===== config.mk =====
export PLATFORM = ihp-sg13g2
export DESIGN_NAME = gpio_in_sampler
export DESIGN_NICKNAME = d
export VERILOG_FILES = /design/src/rtl/gpio_sampler_pkg.sv /design/src/rtl/gpio_sync_fifo.sv /design/src/rtl/gpio_in_sampler.sv
export SDC_FILE = /design/constraint.sdc
export NUM_CORES = 1
export LEC_CHECK = 0
export BUFFER_PORTS_ARGS = -buffer_cell sg13g2_buf_2
export CORE_MARGIN = 20
export CORE_UTILIZATION = 41
export DETAILED_ROUTE_END_ITERATION = 6
export SLEW_MARGIN = 10
export SYNTH_ARGS = -nofsm -noshare
export SYNTH_HDL_FRONTEND = slang
export SYNTH_HIERARCHICAL = 1
export SYNTH_SLANG_ARGS = --single-unit

===== constraint.sdc =====
create_clock -name clk -period 6.08 [get_ports clk]
set_clock_uncertainty 0.1 [all_clocks]
set_input_delay 1.824 -clock clk [delete_from_list [all_inputs] [get_ports clk]]
set_output_delay 1.824 -clock clk [all_outputs]
set_load 0.1 [all_outputs]

===== src/rtl/gpio_sampler_pkg.sv =====
// Shared constants for the GPIO input sampler.
package gpio_sampler_pkg;

  localparam logic MODE_CHANGE   = 1'b0;
  localparam logic MODE_PERIODIC = 1'b1;

  localparam int unsigned TSTAMP_W = 16;
  localparam int unsigned DIV_W    = 16;

endpackage


===== src/rtl/gpio_sync_fifo.sv =====
// Show-ahead FIFO: head entry is visible on rdata whenever not empty, zero otherwise.
// A pop on an empty FIFO is ignored; a push while full is accepted only if a pop frees a slot.
module gpio_sync_fifo #(
  parameter int unsigned DATA_W = 32,
  parameter int unsigned DEPTH  = 4
) (
  input  logic                     clk,
  input  logic                     rstn,
  input  logic                     push,
  input  logic                     pop,
  input  logic [DATA_W-1:0]        wdata,
  output logic [DATA_W-1:0]        rdata,
  output logic [$clog2(DEPTH):0]   level,
  output logic                     full,
  output logic                     empty
);

  localparam int unsigned PtrW = $clog2(DEPTH);
  localparam int unsigned LvlW = $clog2(DEPTH) + 1;

  logic [DATA_W-1:0] mem [DEPTH];
  logic [PtrW-1:0]   wr_ptr_q, rd_ptr_q;
  logic [LvlW-1:0]   level_q, level_d;
  logic              do_push, do_pop;

  assign empty   = (level_q == '0);
  assign full    = (level_q == LvlW'(DEPTH));
  assign do_pop  = pop & ~empty;
  assign do_push = push & (~full | do_pop);

  always_comb begin
    level_d = level_q;
    unique case ({do_push, do_pop})
      2'b10:   level_d = level_q + LvlW'(1);
      2'b01:   level_d = level_q - LvlW'(1);
      default: level_d = level_q;
    endcase
  end

  // DEPTH is a power of two, so pointers wrap by natural overflow.
  always_ff @(posedge clk or negedge rstn) begin
    if (!rstn) begin
      wr_ptr_q <= '0;
      rd_ptr_q <= '0;
      level_q  <= '0;
    end else begin
      level_q <= level_d;
      if (do_push) wr_ptr_q <= wr_ptr_q + PtrW'(1);
      if (do_pop)  rd_ptr_q <= rd_ptr_q + PtrW'(1);
    end
  end

  always_ff @(posedge clk) begin
    if (do_push) mem[wr_ptr_q] <= wdata;
  end

  assign rdata = empty ? '0 : mem[rd_ptr_q];
  assign level = level_q;

endmodule


===== src/rtl/gpio_in_sampler.sv =====
// GPIO pin synchroniser and sampler feeding a small show-ahead FIFO.
// Define GPIO_SAMPLER_TSTAMP_EN to store a 16-bit cycle timestamp with each sample.
module gpio_in_sampler
  import gpio_sampler_pkg::*;
#(
  parameter int unsigned WIDTH       = 32,
  parameter int unsigned DEPTH       = 4,
  parameter int unsigned SYNC_STAGES = 2
) (
  input  logic                     clk,
  input  logic                     rstn,
  input  logic [WIDTH-1:0]         gpio_pins,
  input  logic                     sample_en,
  input  logic                     mode,
  input  logic [DIV_W-1:0]         div,
  input  logic                     rd_en,
  output logic [WIDTH-1:0]         dout,
  output logic                     dout_valid,
`ifdef GPIO_SAMPLER_TSTAMP_EN
  output logic [TSTAMP_W-1:0]      dout_tstamp,
`endif
  output logic [$clog2(DEPTH):0]   level,
  output logic                     full,
  output logic                     overflow,
  input  logic                     ovf_clr
);

`ifdef GPIO_SAMPLER_TSTAMP_EN
  localparam int unsigned DataW = WIDTH + TSTAMP_W;
`else
  localparam int unsigned DataW = WIDTH;
`endif

  logic [WIDTH-1:0] sync_q [SYNC_STAGES];
  logic [WIDTH-1:0] sync_out, prev_q;
  logic [DIV_W-1:0] div_cnt_q;
  logic             overflow_q;
  logic             change, tick, push_req, pop, drop, empty;
  logic [DataW-1:0] wdata, rdata;

  assign sync_out = sync_q[SYNC_STAGES-1];
  assign change   = (sync_out != prev_q);
  assign tick     = (div_cnt_q == div);
  assign push_req = sample_en & ((mode == MODE_PERIODIC) ? tick : change);
  assign pop      = rd_en & ~empty;
  // Dropped only when full and no pop is freeing a slot in the same cycle.
  assign drop     = push_req & full & ~pop;

  always_ff @(posedge clk or negedge rstn) begin
    if (!rstn) begin
      for (int unsigned i = 0; i < SYNC_STAGES; i++) sync_q[i] <= '0;
      prev_q     <= '0;
      div_cnt_q  <= '0;
      overflow_q <= 1'b0;
    end else begin
      sync_q[0] <= gpio_pins;
      for (int unsigned i = 1; i < SYNC_STAGES; i++) sync_q[i] <= sync_q[i-1];
      prev_q <= sync_out;
      if (!sample_en || mode != MODE_PERIODIC || tick) div_cnt_q <= '0;
      else                                              div_cnt_q <= div_cnt_q + DIV_W'(1);
      if (drop)         overflow_q <= 1'b1;
      else if (ovf_clr) overflow_q <= 1'b0;
    end
  end

`ifdef GPIO_SAMPLER_TSTAMP_EN
  logic [TSTAMP_W-1:0] tstamp_q;

  always_ff @(posedge clk or negedge rstn) begin
    if (!rstn) tstamp_q <= '0;
    else       tstamp_q <= tstamp_q + TSTAMP_W'(1);
  end

  assign wdata       = {tstamp_q, sync_out};
  assign dout_tstamp = rdata[DataW-1:WIDTH];
`else
  assign wdata = sync_out;
`endif

  gpio_sync_fifo #(
    .DATA_W (DataW),
    .DEPTH  (DEPTH)
  ) u_fifo (
    .clk   (clk),
    .rstn  (rstn),
    .push  (push_req),
    .pop   (rd_en),
    .wdata (wdata),
    .rdata (rdata),
    .level (level),
    .full  (full),
    .empty (empty)
  );

  assign dout       = rdata[WIDTH-1:0];
  assign dout_valid = ~empty;
  assign overflow   = overflow_q;

endmodule


===== ihp-sg13g2_excerpts/config.mk =====
# From ihp-sg13g2/config.mk (excerpt)
# The design's config.mk overrides what is set with ?=.
export DONT_USE_CELLS += \
sg13g2_lgcp_1 \
sg13g2_sighold \
sg13g2_slgcp_1 \
sg13g2_dfrbp_2
export IO_PLACER_V ?= Metal2
export IO_PLACER_H ?= Metal3
export CORE_MARGIN ?= 17.5
export PLACE_DENSITY ?= 0.65
export MIN_ROUTING_LAYER    ?= Metal2
export MAX_ROUTING_LAYER    ?= Metal5

===== ihp-sg13g2_excerpts/tech.lef =====
# From ihp-sg13g2/lef/sg13g2_tech.lef (excerpt)
LAYER Metal1
  TYPE ROUTING ;
  DIRECTION HORIZONTAL ;
  PITCH 0.42 ;
  WIDTH 0.16 ;
END Metal1
LAYER Metal2
  TYPE ROUTING ;
  DIRECTION VERTICAL ;
  PITCH 0.48 ;
  WIDTH 0.20 ;
END Metal2
LAYER Metal3
  TYPE ROUTING ;
  DIRECTION HORIZONTAL ;
  PITCH 0.42 ;
  WIDTH 0.20 ;
END Metal3
LAYER Metal4
  TYPE ROUTING ;
  DIRECTION VERTICAL ;
  PITCH 0.48 ;
  WIDTH 0.20 ;
END Metal4
LAYER Metal5
  TYPE ROUTING ;
  DIRECTION HORIZONTAL ;
  PITCH 0.42 ;
  WIDTH 0.20 ;
END Metal5
# From ihp-sg13g2/lef/sg13g2_stdcell.lef (excerpt)
SITE CoreSite
  CLASS CORE ;
  SIZE 0.48 BY 3.78 ;
END CoreSite

===== ihp-sg13g2_excerpts/setRC.tcl =====
# From ihp-sg13g2/setRC.tcl (excerpt)
# kohm/um and pF/um, for estimates until the routed wires are extracted.
set_layer_rc -layer Metal2 -resistance 2.53519E-03 -capacitance 1.69121E-04
set_layer_rc -layer Metal3 -resistance 1.54329E-03 -capacitance 1.82832E-04
set_layer_rc -layer Metal4 -resistance 6.31424E-04 -capacitance 1.66454E-04
set_layer_rc -layer Metal5 -resistance 6.84051E-04 -capacitance 8.57431E-05
set_wire_rc -signal -resistance 2.07259E-03 -capacitance 1.73072E-04
set_wire_rc -clock -resistance 2.48603E-03 -capacitance 1.44812E-04

===== ihp-sg13g2_excerpts/cells.lib =====
/* An excerpt, not the whole library; the values are those that the flow read. Cells: for some kinds
   of gate, the type with the most total area after synthesis of run 1. It also covers part of the
   worst setup path after layout of run 1. Delay tables are given for some arcs of that path, cut to
   the rows and columns near its slews and loads. Where several tables fit an arc's edges, the
   slowest sets its delay; tables that set no delay on this path are left out. Everything else is
   left out. */
/* ihp-sg13g2/lib/sg13g2_stdcell_typ_1p20V_25C.lib */
library (sg13g2_stdcell_typ_1p20V_25C) {
  delay_model : table_lookup;
  capacitive_load_unit (1,pf);
  leakage_power_unit : "1pW";
  time_unit : "1ns";
  voltage_unit : "1V";
  input_threshold_pct_fall : 50;
  input_threshold_pct_rise : 50;
  nom_temperature : 25;
  nom_voltage : 1.2;
  output_threshold_pct_fall : 50;
  output_threshold_pct_rise : 50;
  slew_lower_threshold_pct_fall : 20;
  slew_lower_threshold_pct_rise : 20;
  slew_upper_threshold_pct_fall : 80;
  slew_upper_threshold_pct_rise : 80;
  operating_conditions (sg13g2_stdcell_typ_1p20V_25C) {
    process : 1;
    temperature : 25;
    voltage : 1.2;
  }
  lu_table_template (TIMING_DELAY_7x7ds1) {
    variable_1 : input_net_transition;
    variable_2 : total_output_net_capacitance;
  }
  cell (sg13g2_buf_1) {
    area : 7.2576;
    pin (X) {
      direction : "output";
      function : "A";
      timing () {
        related_pin : "A";
        timing_sense : positive_unate;
        timing_type : combinational;
        cell_rise (TIMING_DELAY_7x7ds1) {
          index_1 ("0.174, 0.3294, 0.6408");
          index_2 ("0.039, 0.0648, 0.108");
          values ( \
            "0.214343, 0.286279, 0.406452", \
            "0.246186, 0.317797, 0.437829", \
            "0.292117, 0.363637, 0.483223" \
          );
        }
      }
    }
    pin (A) {
      direction : "input";
      capacitance : 0.00226339;
      rise_capacitance : 0.00229273;
      fall_capacitance : 0.00223405;
    }
  }
  cell (sg13g2_buf_16) {
    area : 45.36;
    cell_leakage_power : 1385.39;
    pin (X) {
      direction : "output";
      function : "A";
    }
    pin (A) {
      direction : "input";
      capacitance : 0.0170499;
      rise_capacitance : 0.0173358;
      fall_capacitance : 0.016764;
    }
  }
  cell (sg13g2_buf_2) {
    area : 9.072;
    pin (X) {
      direction : "output";
      function : "A";
      timing () {
        related_pin : "A";
        timing_sense : positive_unate;
        timing_type : combinational;
        cell_rise (TIMING_DELAY_7x7ds1) {
          index_1 ("0.0186, 0.0966, 0.174");
          index_2 ("0.078, 0.1296");
          values ( \
            "0.169967, 0.241918", \
            "0.20844, 0.280341", \
            "0.234213, 0.306203" \
          );
        }
      }
    }
    pin (A) {
      direction : "input";
      capacitance : 0.00261926;
      rise_capacitance : 0.002663;
      fall_capacitance : 0.00257552;
    }
  }
  cell (sg13g2_dfrbpq_1) {
    area : 48.9888;
    cell_leakage_power : 510.516;
    pin (Q) {
      direction : "output";
      function : "IQ";
      timing () {
        related_pin : "CLK";
        timing_sense : non_unate;
        timing_type : rising_edge;
        cell_rise (TIMING_DELAY_7x7ds1) {
          index_1 ("0.0186, 0.0966");
          index_2 ("0.0648, 0.108");
          values ( \
            "0.336742, 0.456284", \
            "0.374646, 0.494267" \
          );
        }
      }
    }
    pin (CLK) {
      direction : "input";
      capacitance : 0.00276968;
      rise_capacitance : 0.00296935;
      fall_capacitance : 0.00253673;
    }
    pin (D) {
      direction : "input";
      capacitance : 0.00141962;
      rise_capacitance : 0.00140953;
      fall_capacitance : 0.00142972;
    }
    pin (RESET_B) {
      direction : "input";
      capacitance : 0.00508666;
      rise_capacitance : 0.00509659;
      fall_capacitance : 0.00507838;
    }
    ff (IQ,IQN) {
      clear : "RESET_B'";
      clocked_on : "CLK";
      next_state : "D";
    }
  }
  cell (sg13g2_mux2_1) {
    area : 18.144;
    cell_leakage_power : 246.339;
    pin (X) {
      direction : "output";
      function : "(!S*A0)+(S*A1)";
    }
    pin (A0) {
      direction : "input";
      capacitance : 0.00278055;
      rise_capacitance : 0.00282301;
      fall_capacitance : 0.00273808;
    }
    pin (A1) {
      direction : "input";
      capacitance : 0.00288461;
      rise_capacitance : 0.0029269;
      fall_capacitance : 0.00284232;
    }
    pin (S) {
      direction : "input";
      capacitance : 0.00505031;
      rise_capacitance : 0.00509659;
      fall_capacitance : 0.00500403;
    }
  }
  cell (sg13g2_mux4_1) {
    area : 38.1024;
    pin (X) {
      direction : "output";
      function : "(A0*(!S0*!S1))+(A1*(S0*!S1))+(A2*(!S0*S1))+(A3*(S0*S1))";
      timing () {
        related_pin : "S0";
        timing_sense : positive_unate;
        timing_type : combinational;
        when : "(!A2 * A3 * S1)";
        cell_rise (TIMING_DELAY_7x7ds1) {
          index_1 ("0.3294, 0.6408");
          index_2 ("0.001, 0.0234");
          values ( \
            "0.230923, 0.317411", \
            "0.294302, 0.388551" \
          );
        }
      }
    }
    pin (A0) {
      direction : "input";
      capacitance : 0.0027824;
      rise_capacitance : 0.00282588;
      fall_capacitance : 0.00273892;
    }
    pin (A1) {
      direction : "input";
      capacitance : 0.00275974;
      rise_capacitance : 0.00280055;
      fall_capacitance : 0.00271894;
    }
    pin (A2) {
      direction : "input";
      capacitance : 0.00278105;
      rise_capacitance : 0.0028228;
      fall_capacitance : 0.0027393;
    }
    pin (A3) {
      direction : "input";
      capacitance : 0.00284281;
      rise_capacitance : 0.00288339;
      fall_capacitance : 0.00280222;
    }
    pin (S0) {
      direction : "input";
      capacitance : 0.00824878;
      rise_capacitance : 0.00983066;
      fall_capacitance : 0.0066669;
    }
    pin (S1) {
      direction : "input";
      capacitance : 0.00501805;
      rise_capacitance : 0.0050733;
      fall_capacitance : 0.0049628;
    }
  }
  cell (sg13g2_nor2b_1) {
    area : 9.072;
    cell_leakage_power : 130.258;
    pin (Y) {
      direction : "output";
      function : "!(A+!B_N)";
      timing () {
        related_pin : "B_N";
        timing_sense : positive_unate;
        timing_type : combinational;
        cell_rise (TIMING_DELAY_7x7ds1) {
          index_1 ("0.0186, 0.0966");
          index_2 ("0.001, 0.0234");
          values ( \
            "0.0718906, 0.203199", \
            "0.105429, 0.236985" \
          );
        }
      }
    }
    pin (A) {
      direction : "input";
      capacitance : 0.00292348;
      rise_capacitance : 0.00299738;
      fall_capacitance : 0.00284958;
    }
    pin (B_N) {
      direction : "input";
      capacitance : 0.00226593;
      rise_capacitance : 0.00229613;
      fall_capacitance : 0.00223574;
    }
  }
  cell (sg13g2_xnor2_1) {
    area : 14.5152;
    cell_leakage_power : 194.767;
    pin (Y) {
      direction : "output";
      function : "!(A^B)";
    }
    pin (A) {
      direction : "input";
      capacitance : 0.00562179;
      rise_capacitance : 0.00565498;
      fall_capacitance : 0.0055886;
    }
    pin (B) {
      direction : "input";
      capacitance : 0.00508831;
      rise_capacitance : 0.00510961;
      fall_capacitance : 0.00506701;
    }
  }
}

The excerpt's cells in the synthesized netlist of run 1
- instances and area (library cell ; number ; total area (um^2)):
    dfrbpq_1 ; 248 ; 12149.2
    mux2_1 ; 126 ; 2286.1
    mux4_1 ; 32 ; 1219.3
    xnor2_1 ; 39 ; 566.1
    buf_16 ; 12 ; 544.3
    nor2b_1 ; 35 ; 317.5
    buf_1 ; 7 ; 50.8
    buf_2 ; 3 ; 27.2
    types not in the excerpt (27) ; 142 ; 1642.0
    all cells ; 644 ; 18802.6

Cell delays on the worst setup path of the routed design of run 1
With extracted wires. A load is pins plus wire; the timer also models wire resistance, so a delay can differ from the table's value at that load.
- path kind: reg-to-output
- launch clock arrival: 0.2850 ns
- arc by arc (library cell ; pins ; edge in and out ; wire delay to the input (ns) ; input transition (ns) ; fanout ; load capacitance (pF) ; cell delay (ns) ; arrival at the output (ns)):
    dfrbpq_1 ; CLK->Q ; rise->rise ; 0.0000 ; 0.0245 ; 8 ; 0.0781 ; 0.3753 ; 0.6603
    buf_1 ; A->X ; rise->rise ; 0.0003 ; 0.3191 ; 8 ; 0.0988 ; 0.4084 ; 1.0690
    buf_1 ; A->X ; rise->rise ; 0.0014 ; 0.4047 ; 8 ; 0.1037 ; 0.4353 ; 1.5058
    mux4_1 ; S0->X ; rise->rise ; 0.0024 ; 0.4242 ; 1 ; 0.0082 ; 0.2788 ; 1.7870
    nor2b_1 ; B_N->Y ; rise->rise ; 0.0001 ; 0.0615 ; 1 ; 0.0071 ; 0.1261 ; 1.9132
    buf_2 ; A->X ; rise->rise ; 0.0001 ; 0.0890 ; 1 ; 0.1030 ; 0.2386 ; 2.1519
- arrival: 2.1533 ns
- data required time: 4.1560 ns
- path slack: 2.0027 ns

==> results of run 1 <==
## cell usage in the layout (no fill, tap or decap), types with 2 or more instances in the layout
master	count
sg13g2_dfrbpq_1	248
sg13g2_tiehi	128
sg13g2_mux2_1	126
sg13g2_buf_2	91
sg13g2_buf_1	53
sg13g2_xnor2_1	39
sg13g2_nor2b_1	35
sg13g2_buf_16	32
sg13g2_mux4_1	32
sg13g2_xor2_1	29
sg13g2_nor2_1	20
sg13g2_nand2_1	12
sg13g2_nand4_1	11
sg13g2_nand3_1	10
sg13g2_buf_8	9
sg13g2_nor3_1	7
sg13g2_nor4_1	5
sg13g2_and2_1	3
sg13g2_inv_1	3
sg13g2_a21oi_1	3
sg13g2_nand3b_1	3
sg13g2_and4_1	2
sg13g2_nor2_2	2
sg13g2_and3_1	2
sg13g2_nor2b_2	2
sg13g2_mux2_2	2
sg13g2_nand2b_1	2
sg13g2_o21ai_1	2
## state kept, by name (all words and copies together), names as in the netlist
signal,cells
u_fifo/rd_ptr_q,2
u_fifo/level,3
overflow,1
div_cnt_q,16
u_fifo/mem,128
sync_out,32
prev_q,32
u_fifo/wr_ptr_q,2
sync_q,32
## power by group through the flow
stage               sequential (uW)  clock [uW]  combinational (uW)
finish                         3010        1330                1770
global route                   3050        1400                1870
CTS                            3010        1350                1800
detailed placement             3030           0                1780
global placement               3020           0                1780
floorplan                      2970           0                1520
## worst paths after layout
kind | to | startpoint | cells past startpoint
max | dout[23] | u_fifo/rd_ptr_q[0] | 5
min | sync_out[12] | sync_q[44] | 0
max reg2reg | u_fifo/mem[0][27] | sync_out[0] | 12
min reg2reg | sync_out[12] | sync_q[44] | 0
max in group asynchronous | div_cnt_q[3] | rstn | 7
min in group asynchronous | sync_q[38] | rstn | 1
## layout make-up
| type | instances | share of cell area (%) |
|---|---|---|
| repair buffers | 144 | 5.58 |
| tie cells | 128 | 4.28 |
| clock buffers | 41 | 7.67 |
| multi-input cells | 355 | 26.4 |
| flip-flops and latches | 248 | 56.0 |
| inverters | 3 | 0.0753 |
## metal layers
metal   vias to the layer above  GRT usage [%]  wire, um
Metal1                     2910              -         -
Metal4                        0              0       143
Metal2                     2437           14.0     15200
Metal3                       38           10.1     13500
Metal5                        -              0         0
## through the flow
stage	total power, uW	cell area (um^2)
after global routing	6310	21700
after detailed placement	4820	20000
after floorplan	4490	19700
final	6100	21700
after CTS	6160	21700
after global placement	4800	20000
## synthesized netlist by cell type (all sizes together)
cell type	instances
a21o	1
inv	3
nor2b	37
nor2	22
and4	3
tiehi	1
and3	2
mux4	32
nor4	5
mux2	128
nor3	7
xnor2	39
nand3b	3
a21oi	4
nand2b	2
dfrbpq	248
buf	37
o21ai	2
nand4	11
xor2	29
a22oi	1
nand3	10
and2	4
nand2	13
## cell families after synthesis
group | Yosys count
AOI/OAI and AO/OA | 8
xor gates and xnor gates | 68
buffers and inverters | 40
DFF | 248
muxes | 160
other | 1
and+or+nand+nor | 119
==> run_summary.xml, run 1 <==
<?xml version="1.0" encoding="UTF-8"?>
<metrics>
  <group name="status">
    <metric name="outcome" unit="">finished clean</metric>
  </group>
  <group name="setup_path">
    <metric name="cp_data_required_time" unit="ns">4.16</metric>
    <metric name="critical_path_peak_fanout" unit="">8</metric>
    <metric name="cp_top_family" unit="">buffers and inverters</metric>
    <metric name="critPathBufInv" unit="">3</metric>
    <metric name="critPathLaunchType" unit="">flip-flop</metric>
    <metric name="crit_path_end_kind" unit="">output port</metric>
    <metric name="critical_path_class" unit="">reg -&gt; out</metric>
    <metric name="critical-path-slowest-cell" unit="">sg13g2_buf_1</metric>
    <metric name="crit_path_frequent_cell" unit="">sg13g2_buf_1</metric>
    <metric name="worst-endpoint-arrival" unit="ns">2.15</metric>
    <metric name="critical-path-max-stage-delay" unit="ns">0.44</metric>
    <metric name="sequence_of_cells_on_the_critical_path" unit="">buf_1 &gt; buf_1 &gt; mux4_1 &gt; nor2b_1 &gt; buf_2</metric>
    <metric name="ff2ff_setup_slack" unit="ns">3.55</metric>
  </group>
  <group name="drt">
    <metric name="postRouteAntennaNets" unit="">0</metric>
    <metric name="routed_wirelength" unit="mm">28.8</metric>
    <metric name="drt-wirelength-per-cell" unit="um">31.3</metric>
    <metric name="via_count" unit="">5385</metric>
    <metric name="drt-vias-per-instance" unit="">5.86</metric>
    <metric name="remaining_drc_errors" unit="">0</metric>
    <metric name="drtPass1Iterations" unit="">4</metric>
    <metric name="drtIter0Drc" unit="">181</metric>
  </group>
  <group name="clock_tree">
    <metric name="max-clock-path-buffers" unit="">3</metric>
    <metric name="cts_root_buf" unit="">sg13g2_buf_8</metric>
    <metric name="worst_skew_pair.late_latency" unit="ns">0.29</metric>
    <metric name="numCtsBuffers" unit="">40</metric>
    <metric name="tritoncts_clock_tree" unit="">done</metric>
    <metric name="worst_setup_hold_path_clk_slew" unit="ns">0.02</metric>
    <metric name="hold_buffers" unit="">0</metric>
    <metric name="cts.htree.levels" unit="">3</metric>
    <metric name="cts.repair.resized" unit="">0</metric>
    <metric name="number_of_setup_buffers_added_after_cts" unit="">0</metric>
    <metric name="clock_sinks" unit="">248</metric>
  </group>
  <group name="sta">
    <metric name="slew_violations" unit="">0</metric>
    <metric name="maximum_achievable_frequency" unit="MHz">245</metric>
    <metric name="postLayoutSetupSlackWorst" unit="ns">2.00</metric>
    <metric name="rsz_0062_raised_after_global_routing" unit="">no</metric>
    <metric name="worst_hold_slack" unit="ns">0.0900</metric>
    <metric name="final_hold_viol_count" unit="">0</metric>
    <metric name="period_share" unit="%">67.1</metric>
    <metric name="worst_slew_pin_slew" unit="ns">0.521</metric>
    <metric name="setup_viol_count_final" unit="">0</metric>
    <metric name="timing.max_slew.rel_slack" unit="%">79.2</metric>
    <metric name="final.setup.tns" unit="ns">0</metric>
    <metric name="fanout_violations" unit="">0</metric>
    <metric name="period_needed" unit="ns">4.08</metric>
  </group>
  <group name="synthesis">
    <metric name="synth_comb_area_leader" unit="">multiplexers</metric>
    <metric name="synth.ff_latch_count" unit="">248</metric>
    <metric name="synth_mux_area_share" unit="%">18.9</metric>
    <metric name="post_synth_main_area_contributors" unit="">sg13g2_dfrbpq_1 65%, sg13g2_mux2_1 12%, sg13g2_mux4_1 6.5%</metric>
    <metric name="synthesized_area_per_cell" unit="um^2">29.2</metric>
    <metric name="synth_cell_type_count" unit="">35</metric>
    <metric name="synth_compound_gate_area_share" unit="%">0.444</metric>
    <metric name="synthCells" unit="">644</metric>
    <metric name="post-synth-top-area-fraction" unit="%">64.6</metric>
    <metric name="xor_and_xnor_area_share_after_synthesis" unit="%">5.25</metric>
    <metric name="share_of_the_yosys_chip_area_belonging_to_registers" unit="%">64.6</metric>
    <metric name="synth_top_area_cell" unit="">sg13g2_dfrbpq_1</metric>
    <metric name="post_synth_instance_area" unit="um^2">18800</metric>
    <metric name="synth_simple_gate_area_share" unit="%">5.86</metric>
    <metric name="synthesis.yosys.warnings" unit="">4</metric>
  </group>
  <group name="die">
    <metric name="boundaryPins" unit="">92</metric>
    <metric name="chipWidth" unit="um">254</metric>
    <metric name="std_cell_rows" unit="">55</metric>
    <metric name="floorplan.die.height" unit="um">254</metric>
    <metric name="tapcell.inserted" unit="">0</metric>
    <metric name="die_area" unit="um^2">64600</metric>
    <metric name="placeableCoreArea" unit="um^2">44400</metric>
    <metric name="initial_core_util" unit="%">42.3</metric>
  </group>
  <group name="power">
    <metric name="seqPwrFrac" unit="%">49.3</metric>
    <metric name="vdd.ir_drop.worst" unit="mV">2.85</metric>
    <metric name="p_clk_share" unit="%">21.7</metric>
    <metric name="p_leak" unit="uW">1.58</metric>
    <metric name="p_sw_share" unit="%">27.7</metric>
    <metric name="power_density_normalized_to_cell_area" unit="nW/um^2">281</metric>
    <metric name="internal_power_contribution" unit="uW">4410</metric>
    <metric name="comb_power_share" unit="%">28.9</metric>
    <metric name="net-switching-power" unit="uW">1690</metric>
  </group>
  <group name="grt">
    <metric name="track_usage" unit="%">5.93</metric>
    <metric name="grt_max_degree" unit="">9</metric>
    <metric name="global_route.overflow_total" unit="">0</metric>
    <metric name="grt_pass1_wl" unit="mm">44.1</metric>
    <metric name="vias_in_the_first_global_route" unit="">6199</metric>
    <metric name="grt_antenna_before_repair" unit="">0</metric>
  </group>
  <group name="layout">
    <metric name="area_growth_syn_to_layout" unit="%">15.3</metric>
    <metric name="fillerInstances" unit="">2383</metric>
    <metric name="final_layout_size_suffix_gt1_share" unit="%">15.5</metric>
    <metric name="multi_input_logic_area" unit="um^2">5720</metric>
    <metric name="final_util" unit="%">48.8</metric>
    <metric name="final-seq-area" unit="um^2">12100</metric>
    <metric name="finalNetCount" unit="">974</metric>
    <metric name="finalNonFillerCells" unit="">919</metric>
    <metric name="n_antenna_cell" unit="">0</metric>
  </group>
  <group name="job">
    <metric name="cap_violations" unit="">0</metric>
  </group>
  <group name="placed_design">
    <metric name="place_inst" unit="">878</metric>
    <metric name="placer_congestion" unit="">0.489</metric>
    <metric name="placement.io_buffers" unit="">91</metric>
    <metric name="dp_hpwl" unit="mm">21.4</metric>
    <metric name="dp_slack" unit="ns">1.94</metric>
  </group>
  <group name="worst_hold_path">
    <metric name="hold_path.class" unit="">reg -&gt; reg</metric>
  </group>
</metrics>
No activity file was read; power rests on OpenSTA's default activity.
==> run 2, diff against run 1 <==
- clock period: 6.08 -> 4.1 ns (I/O delays scaled with it)
==> run_summary.xml, run 2 (synthesized netlist as in run 1, its figures left out) <==
<?xml version="1.0" encoding="UTF-8"?>
<metrics>
  <group name="die">
    <metric name="placeableCoreArea" unit="um^2">44400</metric>
    <metric name="tapcell.inserted" unit="">0</metric>
    <metric name="std_cell_rows" unit="">55</metric>
    <metric name="chipWidth" unit="um">254</metric>
    <metric name="boundaryPins" unit="">92</metric>
    <metric name="die_area" unit="um^2">64600</metric>
    <metric name="floorplan.die.height" unit="um">254</metric>
    <metric name="initial_core_util" unit="%">42.3</metric>
  </group>
  <group name="setup_path">
    <metric name="worst-endpoint-arrival" unit="ns">1.80</metric>
    <metric name="critPathLaunchType" unit="">flip-flop</metric>
    <metric name="critical_path_class" unit="">reg -&gt; out</metric>
    <metric name="ff2ff_setup_slack" unit="ns">1.75</metric>
    <metric name="critical_path_peak_fanout" unit="">6</metric>
    <metric name="crit_path_frequent_cell" unit="">sg13g2_buf_1</metric>
    <metric name="cp_data_required_time" unit="ns">2.77</metric>
    <metric name="sequence_of_cells_on_the_critical_path" unit="">buf_1 &gt; buf_1 &gt; mux4_1 &gt; nor2b_1 &gt; buf_2</metric>
    <metric name="crit_path_end_kind" unit="">output port</metric>
    <metric name="critical-path-max-stage-delay" unit="ns">0.31</metric>
    <metric name="ff2ff_path_depth" unit="">11</metric>
    <metric name="critical-path-slowest-cell" unit="">sg13g2_dfrbpq_1</metric>
    <metric name="timing.rr.end" unit="">u_fifo/mem[3][7]</metric>
    <metric name="timing.rr.start" unit="">div_cnt_q[0]</metric>
  </group>
  <group name="grt">
    <metric name="grt_pass1_wl" unit="mm">43.9</metric>
    <metric name="grt_antenna_before_repair" unit="">0</metric>
    <metric name="global_route.overflow_total" unit="">0</metric>
    <metric name="grt_max_degree" unit="">9</metric>
    <metric name="track_usage" unit="%">5.90</metric>
    <metric name="vias_in_the_first_global_route" unit="">6070</metric>
  </group>
  <group name="clock_tree">
    <metric name="numCtsBuffers" unit="">40</metric>
    <metric name="worst_setup_hold_path_clk_slew" unit="ns">0.03</metric>
    <metric name="number_of_setup_buffers_added_after_cts" unit="">0</metric>
    <metric name="max-clock-path-buffers" unit="">3</metric>
    <metric name="cts.repair.resized" unit="">0</metric>
    <metric name="hold_buffers" unit="">0</metric>
    <metric name="tritoncts_clock_tree" unit="">done</metric>
    <metric name="clock_sinks" unit="">248</metric>
    <metric name="cts_root_buf" unit="">sg13g2_buf_8</metric>
    <metric name="worst_skew_pair.late_latency" unit="ns">0.29</metric>
    <metric name="cts.htree.levels" unit="">3</metric>
  </group>
  <group name="job">
    <metric name="cap_violations" unit="">0</metric>
  </group>
  <group name="layout">
    <metric name="final_util" unit="%">48.9</metric>
    <metric name="final_cell_mix" unit="">248 x sg13g2_dfrbpq_1, 128 x sg13g2_tiehi, 126 x sg13g2_mux2_1</metric>
    <metric name="n_antenna_cell" unit="">0</metric>
    <metric name="top_register" unit="">u_fifo/mem</metric>
    <metric name="finalNetCount" unit="">978</metric>
    <metric name="final_layout_size_suffix_gt1_share" unit="%">15.5</metric>
    <metric name="largest_register_ff_count" unit="">128</metric>
    <metric name="area_growth_syn_to_layout" unit="%">15.5</metric>
    <metric name="final_common_cell" unit="">sg13g2_dfrbpq_1</metric>
  </group>
  <group name="sta">
    <metric name="final.setup.tns" unit="ns">0</metric>
    <metric name="final_hold_viol_count" unit="">0</metric>
    <metric name="maximum_achievable_frequency" unit="MHz">320</metric>
    <metric name="period_share" unit="%">76.3</metric>
    <metric name="fanout_violations" unit="">0</metric>
    <metric name="slew_violations" unit="">0</metric>
    <metric name="setup_viol_count_final" unit="">0</metric>
    <metric name="worst_hold_slack" unit="ns">0.0877</metric>
    <metric name="worst_slew_pin_slew" unit="ns">0.421</metric>
    <metric name="rsz_0062_raised_after_global_routing" unit="">no</metric>
    <metric name="period_needed" unit="ns">3.13</metric>
    <metric name="postLayoutSetupSlackWorst" unit="ns">0.973</metric>
    <metric name="timing.max_slew.rel_slack" unit="%">83.2</metric>
  </group>
  <group name="drt">
    <metric name="drt-wirelength-per-cell" unit="um">30.8</metric>
    <metric name="postRouteAntennaNets" unit="">0</metric>
    <metric name="via_count" unit="">5271</metric>
    <metric name="drt-vias-per-instance" unit="">5.71</metric>
    <metric name="remaining_drc_errors" unit="">0</metric>
    <metric name="routed_wirelength" unit="mm">28.4</metric>
    <metric name="drtPass1Iterations" unit="">4</metric>
    <metric name="drtIter0Drc" unit="">130</metric>
  </group>
  <group name="placed_design">
    <metric name="placement.io_buffers" unit="">91</metric>
    <metric name="dp_hpwl" unit="mm">21.2</metric>
    <metric name="placer_congestion" unit="">0.488</metric>
    <metric name="dp_slack" unit="ns">0.700</metric>
  </group>
  <group name="power">
    <metric name="comb_power_share" unit="%">28.9</metric>
    <metric name="vdd.ir_drop.worst" unit="mV">5.31</metric>
    <metric name="internal_power_contribution" unit="uW">6550</metric>
    <metric name="p_leak" unit="uW">1.58</metric>
    <metric name="p_clk_share" unit="%">21.8</metric>
    <metric name="power_density_normalized_to_cell_area" unit="nW/um^2">416</metric>
    <metric name="seqPwrFrac" unit="%">49.3</metric>
    <metric name="p_sw_share" unit="%">27.5</metric>
    <metric name="net-switching-power" unit="uW">2480</metric>
  </group>
  <group name="worst_hold_path">
    <metric name="hold_path.class" unit="">reg -&gt; reg</metric>
    <metric name="hold_end" unit="">sync_out[15]</metric>
    <metric name="hold_depth" unit="">0</metric>
    <metric name="hold_path.startpoint" unit="">sync_q[47]</metric>
  </group>
  <group name="status">
    <metric name="outcome" unit="">finished clean</metric>
  </group>
</metrics>
[run 2: cell types whose count changed in the layout (fill, tap and decap cells not counted)]
cell,before,now
sg13g2_buf_2,91,92
sg13g2_buf_1,53,56
[run 2: how the worst max path moves through the flow]
stage,to,from
floorplan,dout[10],u_fifo/level[0]
CTS,dout[28],u_fifo/rd_ptr_q[0]
global placement,u_fifo/mem[3][10],div[15]
detailed placement,u_fifo/mem[3][7],div[15]
finish,dout[28],u_fifo/rd_ptr_q[0]
global route,u_fifo/mem[3][7],div[0]
[run 2: power by group through the flow]
stage	clock network, uW	registers (uW)	logic, uW
after floorplan	0	4400	2250
after global placement	0	4480	2640
after detailed placement	0	4490	2650
after CTS	2000	4460	2660
after global routing	2080	4510	2780
final	1970	4450	2610
[run 2: area by class of cell]
| cell class | count | area (um^2) |
|---|---|---|
| fill | 2383 | 22700 |
| timing repair buffer | 148 | 1240 |
| multi-input combinational | 355 | 5720 |
| sequential | 248 | 12100 |
| tie | 128 | 929 |
| clock buffer | 41 | 1660 |
| inverter | 3 | 16.3 |
[run 2: worst max-delay path, delay by kind of cell (launching register included)]
| family | cells | cell delay [ns] |
|---|---|---|
| buf+inv | 3 | 0.77 |
| flops | 1 | 0.31 |
| mux | 1 | 0.28 |
| simple gates | 1 | 0.14 |
[run 2: per-stage QoR]
step / cells / area, um^2 / power, uW
floorplan: 771 / 19700 / 6650
global route: 923 / 21700 / 9370
global placement: 882 / 20100 / 7120
finish: 923 / 21700 / 9030
CTS: 923 / 21700 / 9120
detailed placement: 882 / 20100 / 7140
[run 2: per-layer routing]
metal | vias up | GRT usage [%] | share of wire, % | routed length (um)
Metal3 | 27 | 9.98 | 46 | 12900
Metal1 | 2921 | - | - | -
Metal2 | 2323 | 14.0 | 54 | 15300
Metal5 | - | 0 | 0 | 0
Metal4 | 0 | 0 | 0.49 | 139
==> run 3, diff against run 2 <==
- ABC_AREA: unset -> 1
- clock period: 4.1 -> 2.68 ns (I/O delays scaled with it)
==> run_summary.xml, run 3 <==
<?xml version="1.0" encoding="UTF-8"?>
<metrics>
  <group name="setup_path">
    <metric name="ff2ff_path_depth" unit="">13</metric>
    <metric name="crit_path_frequent_cell" unit="">sg13g2_buf_1</metric>
    <metric name="critPathBufInv" unit="">5</metric>
    <metric name="critical_path_peak_fanout" unit="">8</metric>
    <metric name="worst-endpoint-arrival" unit="ns">1.57</metric>
    <metric name="sequence_of_cells_on_the_critical_path" unit="">inv_4 &gt; buf_2 &gt; buf_1 &gt; buf_1 &gt; o21ai_1 &gt; a21oi_2 &gt; buf_16</metric>
    <metric name="critPathLaunchType" unit="">flip-flop</metric>
    <metric name="crit_path_end_kind" unit="">output port</metric>
    <metric name="timing.rr.end" unit="">u_fifo/mem[2][24]</metric>
    <metric name="critical-path-slowest-cell" unit="">sg13g2_dfrbpq_2</metric>
    <metric name="ff2ff_setup_slack" unit="ns">0.61</metric>
    <metric name="critical-path-max-stage-delay" unit="ns">0.25</metric>
    <metric name="cp_top_family" unit="">buffers and inverters</metric>
    <metric name="cp_data_required_time" unit="ns">1.78</metric>
    <metric name="timing.rr.start" unit="">sync_out[16]</metric>
    <metric name="critical_path_class" unit="">reg -&gt; out</metric>
  </group>
  <group name="sta">
    <metric name="slew_violations" unit="">0</metric>
    <metric name="fanout_violations" unit="">0</metric>
    <metric name="final.setup.tns" unit="ns">0</metric>
    <metric name="maximum_achievable_frequency" unit="MHz">403</metric>
    <metric name="timing.max_slew.rel_slack" unit="%">86.7</metric>
    <metric name="final_hold_viol_count" unit="">0</metric>
    <metric name="period_needed" unit="ns">2.48</metric>
    <metric name="setup_viol_count_final" unit="">0</metric>
    <metric name="period_share" unit="%">92.5</metric>
    <metric name="rsz_0062_raised_after_global_routing" unit="">no</metric>
    <metric name="worst_slew_pin_slew" unit="ns">0.333</metric>
  </group>
  <group name="layout">
    <metric name="multi_input_logic_area" unit="um^2">5710</metric>
    <metric name="final_cell_mix" unit="">247 x sg13g2_dfrbpq_1, 163 x sg13g2_o21ai_1, 128 x sg13g2_tiehi</metric>
    <metric name="finalNetCount" unit="">1376</metric>
    <metric name="area_growth_syn_to_layout" unit="%">23.0</metric>
    <metric name="final-seq-area" unit="um^2">12200</metric>
    <metric name="final_common_cell" unit="">sg13g2_dfrbpq_1</metric>
    <metric name="largest_register_ff_count" unit="">128</metric>
    <metric name="final_layout_size_suffix_gt1_share" unit="%">16.1</metric>
    <metric name="fillerInstances" unit="">2502</metric>
    <metric name="top_register" unit="">u_fifo/mem</metric>
    <metric name="n_antenna_cell" unit="">0</metric>
  </group>
  <group name="synthesis">
    <metric name="share_of_the_yosys_chip_area_belonging_to_registers" unit="%">62.6</metric>
    <metric name="post-synth-top-area-fraction" unit="%">62.6</metric>
    <metric name="post_synth_main_area_contributors" unit="">sg13g2_dfrbpq_1 63%, sg13g2_o21ai_1 7.6%, sg13g2_nand2_1 3.9%</metric>
    <metric name="synth_top_area_cell" unit="">sg13g2_dfrbpq_1</metric>
    <metric name="synthesized_area_per_cell" unit="um^2">19.3</metric>
    <metric name="post-synth-top-count-cell" unit="">sg13g2_dfrbpq_1</metric>
    <metric name="synth_cell_type_count" unit="">28</metric>
    <metric name="post_synth_instance_area" unit="um^2">19400</metric>
    <metric name="synth.ff_latch_count" unit="">248</metric>
    <metric name="ys.flop_type" unit="">sg13g2_dfrbpq_1</metric>
    <metric name="ys_top_cells_by_count" unit="">248 x sg13g2_dfrbpq_1, 163 x sg13g2_o21ai_1, 104 x sg13g2_nand2_1</metric>
    <metric name="synthesis.yosys.warnings" unit="">4</metric>
    <metric name="synthCells" unit="">1005</metric>
  </group>
  <group name="worst_hold_path">
    <metric name="hold_depth" unit="">0</metric>
    <metric name="hold_path.startpoint" unit="">sync_q[50]</metric>
    <metric name="hold_end" unit="">sync_out[18]</metric>
    <metric name="hold_path.class" unit="">reg -&gt; reg</metric>
  </group>
  <group name="grt">
    <metric name="grt.metal3_usage" unit="%">11.6</metric>
    <metric name="grt_antenna_before_repair" unit="">0</metric>
    <metric name="track_usage" unit="%">6.59</metric>
    <metric name="grt_pass1_wl" unit="mm">51.1</metric>
    <metric name="global_route.overflow_total" unit="">0</metric>
    <metric name="vias_in_the_first_global_route" unit="">7833</metric>
    <metric name="metal4_usage" unit="%">0.0263</metric>
    <metric name="grt_util_metal2" unit="%">15.0</metric>
    <metric name="grt_max_degree" unit="">9</metric>
    <metric name="busiest_layer" unit="">Metal2</metric>
  </group>
  <group name="drt">
    <metric name="drt-vias-per-instance" unit="">5.49</metric>
    <metric name="routed-wl-metal4" unit="um">448</metric>
    <metric name="remaining_drc_errors" unit="">0</metric>
    <metric name="via_count" unit="">7258</metric>
    <metric name="drt-wirelength-per-cell" unit="um">24.6</metric>
    <metric name="drt-metal2-wl" unit="mm">16.3</metric>
    <metric name="drtPass1Iterations" unit="">4</metric>
    <metric name="routed_wirelength" unit="mm">32.5</metric>
    <metric name="drtIter0Drc" unit="">282</metric>
    <metric name="route.metal3.wl" unit="mm">15.7</metric>
    <metric name="postRouteAntennaNets" unit="">0</metric>
  </group>
  <group name="clock_tree">
    <metric name="cts.htree.levels" unit="">3</metric>
    <metric name="max-clock-path-buffers" unit="">3</metric>
    <metric name="clock_sinks" unit="">248</metric>
    <metric name="tritoncts_clock_tree" unit="">done</metric>
    <metric name="numCtsBuffers" unit="">40</metric>
    <metric name="cts_root_buf" unit="">sg13g2_buf_8</metric>
    <metric name="worst_skew_pair.late_latency" unit="ns">0.29</metric>
    <metric name="worst_setup_hold_path_clk_slew" unit="ns">0.02</metric>
  </group>
  <group name="die">
    <metric name="std_cell_rows" unit="">56</metric>
    <metric name="tapcell.inserted" unit="">0</metric>
    <metric name="die_area" unit="um^2">66400</metric>
    <metric name="chipWidth" unit="um">258</metric>
    <metric name="initial_core_util" unit="%">42.3</metric>
    <metric name="floorplan.die.height" unit="um">258</metric>
    <metric name="placeableCoreArea" unit="um^2">45900</metric>
    <metric name="boundaryPins" unit="">92</metric>
  </group>
  <group name="power">
    <metric name="p_total" unit="uW">15700</metric>
    <metric name="power_density_normalized_to_cell_area" unit="nW/um^2">656</metric>
    <metric name="p_leak" unit="uW">1.56</metric>
    <metric name="vdd.ir_drop.worst" unit="mV">8.89</metric>
  </group>
  <group name="placed_design">
    <metric name="dp_hpwl" unit="mm">24.9</metric>
    <metric name="placer_congestion" unit="">0.532</metric>
    <metric name="placement.io_buffers" unit="">91</metric>
  </group>
  <group name="status">
    <metric name="outcome" unit="">finished clean</metric>
  </group>
  <group name="job">
    <metric name="cap_violations" unit="">0</metric>
  </group>
</metrics>
[run 3: changes by cell type after synthesis, sizes merged, moves of 61 or more]
| cell | delta |
|---|---|
| o21ai | +161 |
| nand2 | +134 |
| mux2 | -128 |
| inv | +91 |
| nand2b | +69 |
| a21oi | +61 |
[run 3: logic make-up after synthesis]
kind of cell              share of synthesized area, %
DFF                                               62.6
other                                           0.0374
buffers and inverters                             8.10
AOI/OAI and AO/OA                                 10.7
xor gates and xnor gates                          3.74
and+or+nand+nor                                   14.9
[run 3: worst max path at each step]
stage                       startpoint                 to  slack (ns)  depth (start not counted)
floorplan              u_fifo/level[0]           dout[22]        0.22                          5
global placement                div[3]   u_fifo/mem[2][6]        0.11                         13
detailed placement              div[3]  u_fifo/mem[2][24]        0.04                         13
CTS                 u_fifo/rd_ptr_q[0]            dout[6]        0.04                          7
global route        u_fifo/rd_ptr_q[0]            dout[6]        0.06                          8
finish              u_fifo/rd_ptr_q[0]            dout[6]        0.20                          7
[run 3: repair_timing]
| action | CTS | global route |
|---|---|---|
| resized for setup | 1 | 7 |
| setup buffers | 0 | 0 |
| endpoints found under the setup margin | 5 | 12 |
| hold buffers | 0 | 0 |
[run 3: cell type report]
cell class | instances | area share, %
timing repair buffer | 203 | 12.2
inverter | 94 | 2.20
clock buffer | 41 | 6.97
sequential | 248 | 50.9
tie | 128 | 3.89
multi-input combinational | 607 | 23.9
[run 3: per-layer routing]
metal   part of all wire, %  up-vias
Metal1                    -     3970
Metal2                   50     3205
Metal3                   48       83
Metal4                  1.4        0
Metal5                    0        -
[run 3: metrics by stage]
step | setup WS [ns] | instance area, um^2 | hold WS, ns | utilization [%] | std cells
floorplan | 0.220 | 20300 | 0.0836 | - | 1132
global placement | 0.113 | 22200 | 0.0844 | 48.3 | 1279
detailed placement | 0.0411 | 22200 | 0.0842 | 48.3 | 1280
CTS | 0.0351 | 23900 | 0.0891 | 51.9 | 1321
global route | 0.0568 | 23900 | 0.0911 | 52.0 | 1321
finish | 0.202 | 23900 | 0.0870 | 52.0 | 1321
[run 3: report_power, final]
group | switching [uW] | internal, uW | total, uW
Combinational | 3360 | 2590 | 5950
Sequential | 381 | 6330 | 6710
Clock | 1020 | 1980 | 3000
Total | 4770 | 10900 | 15700
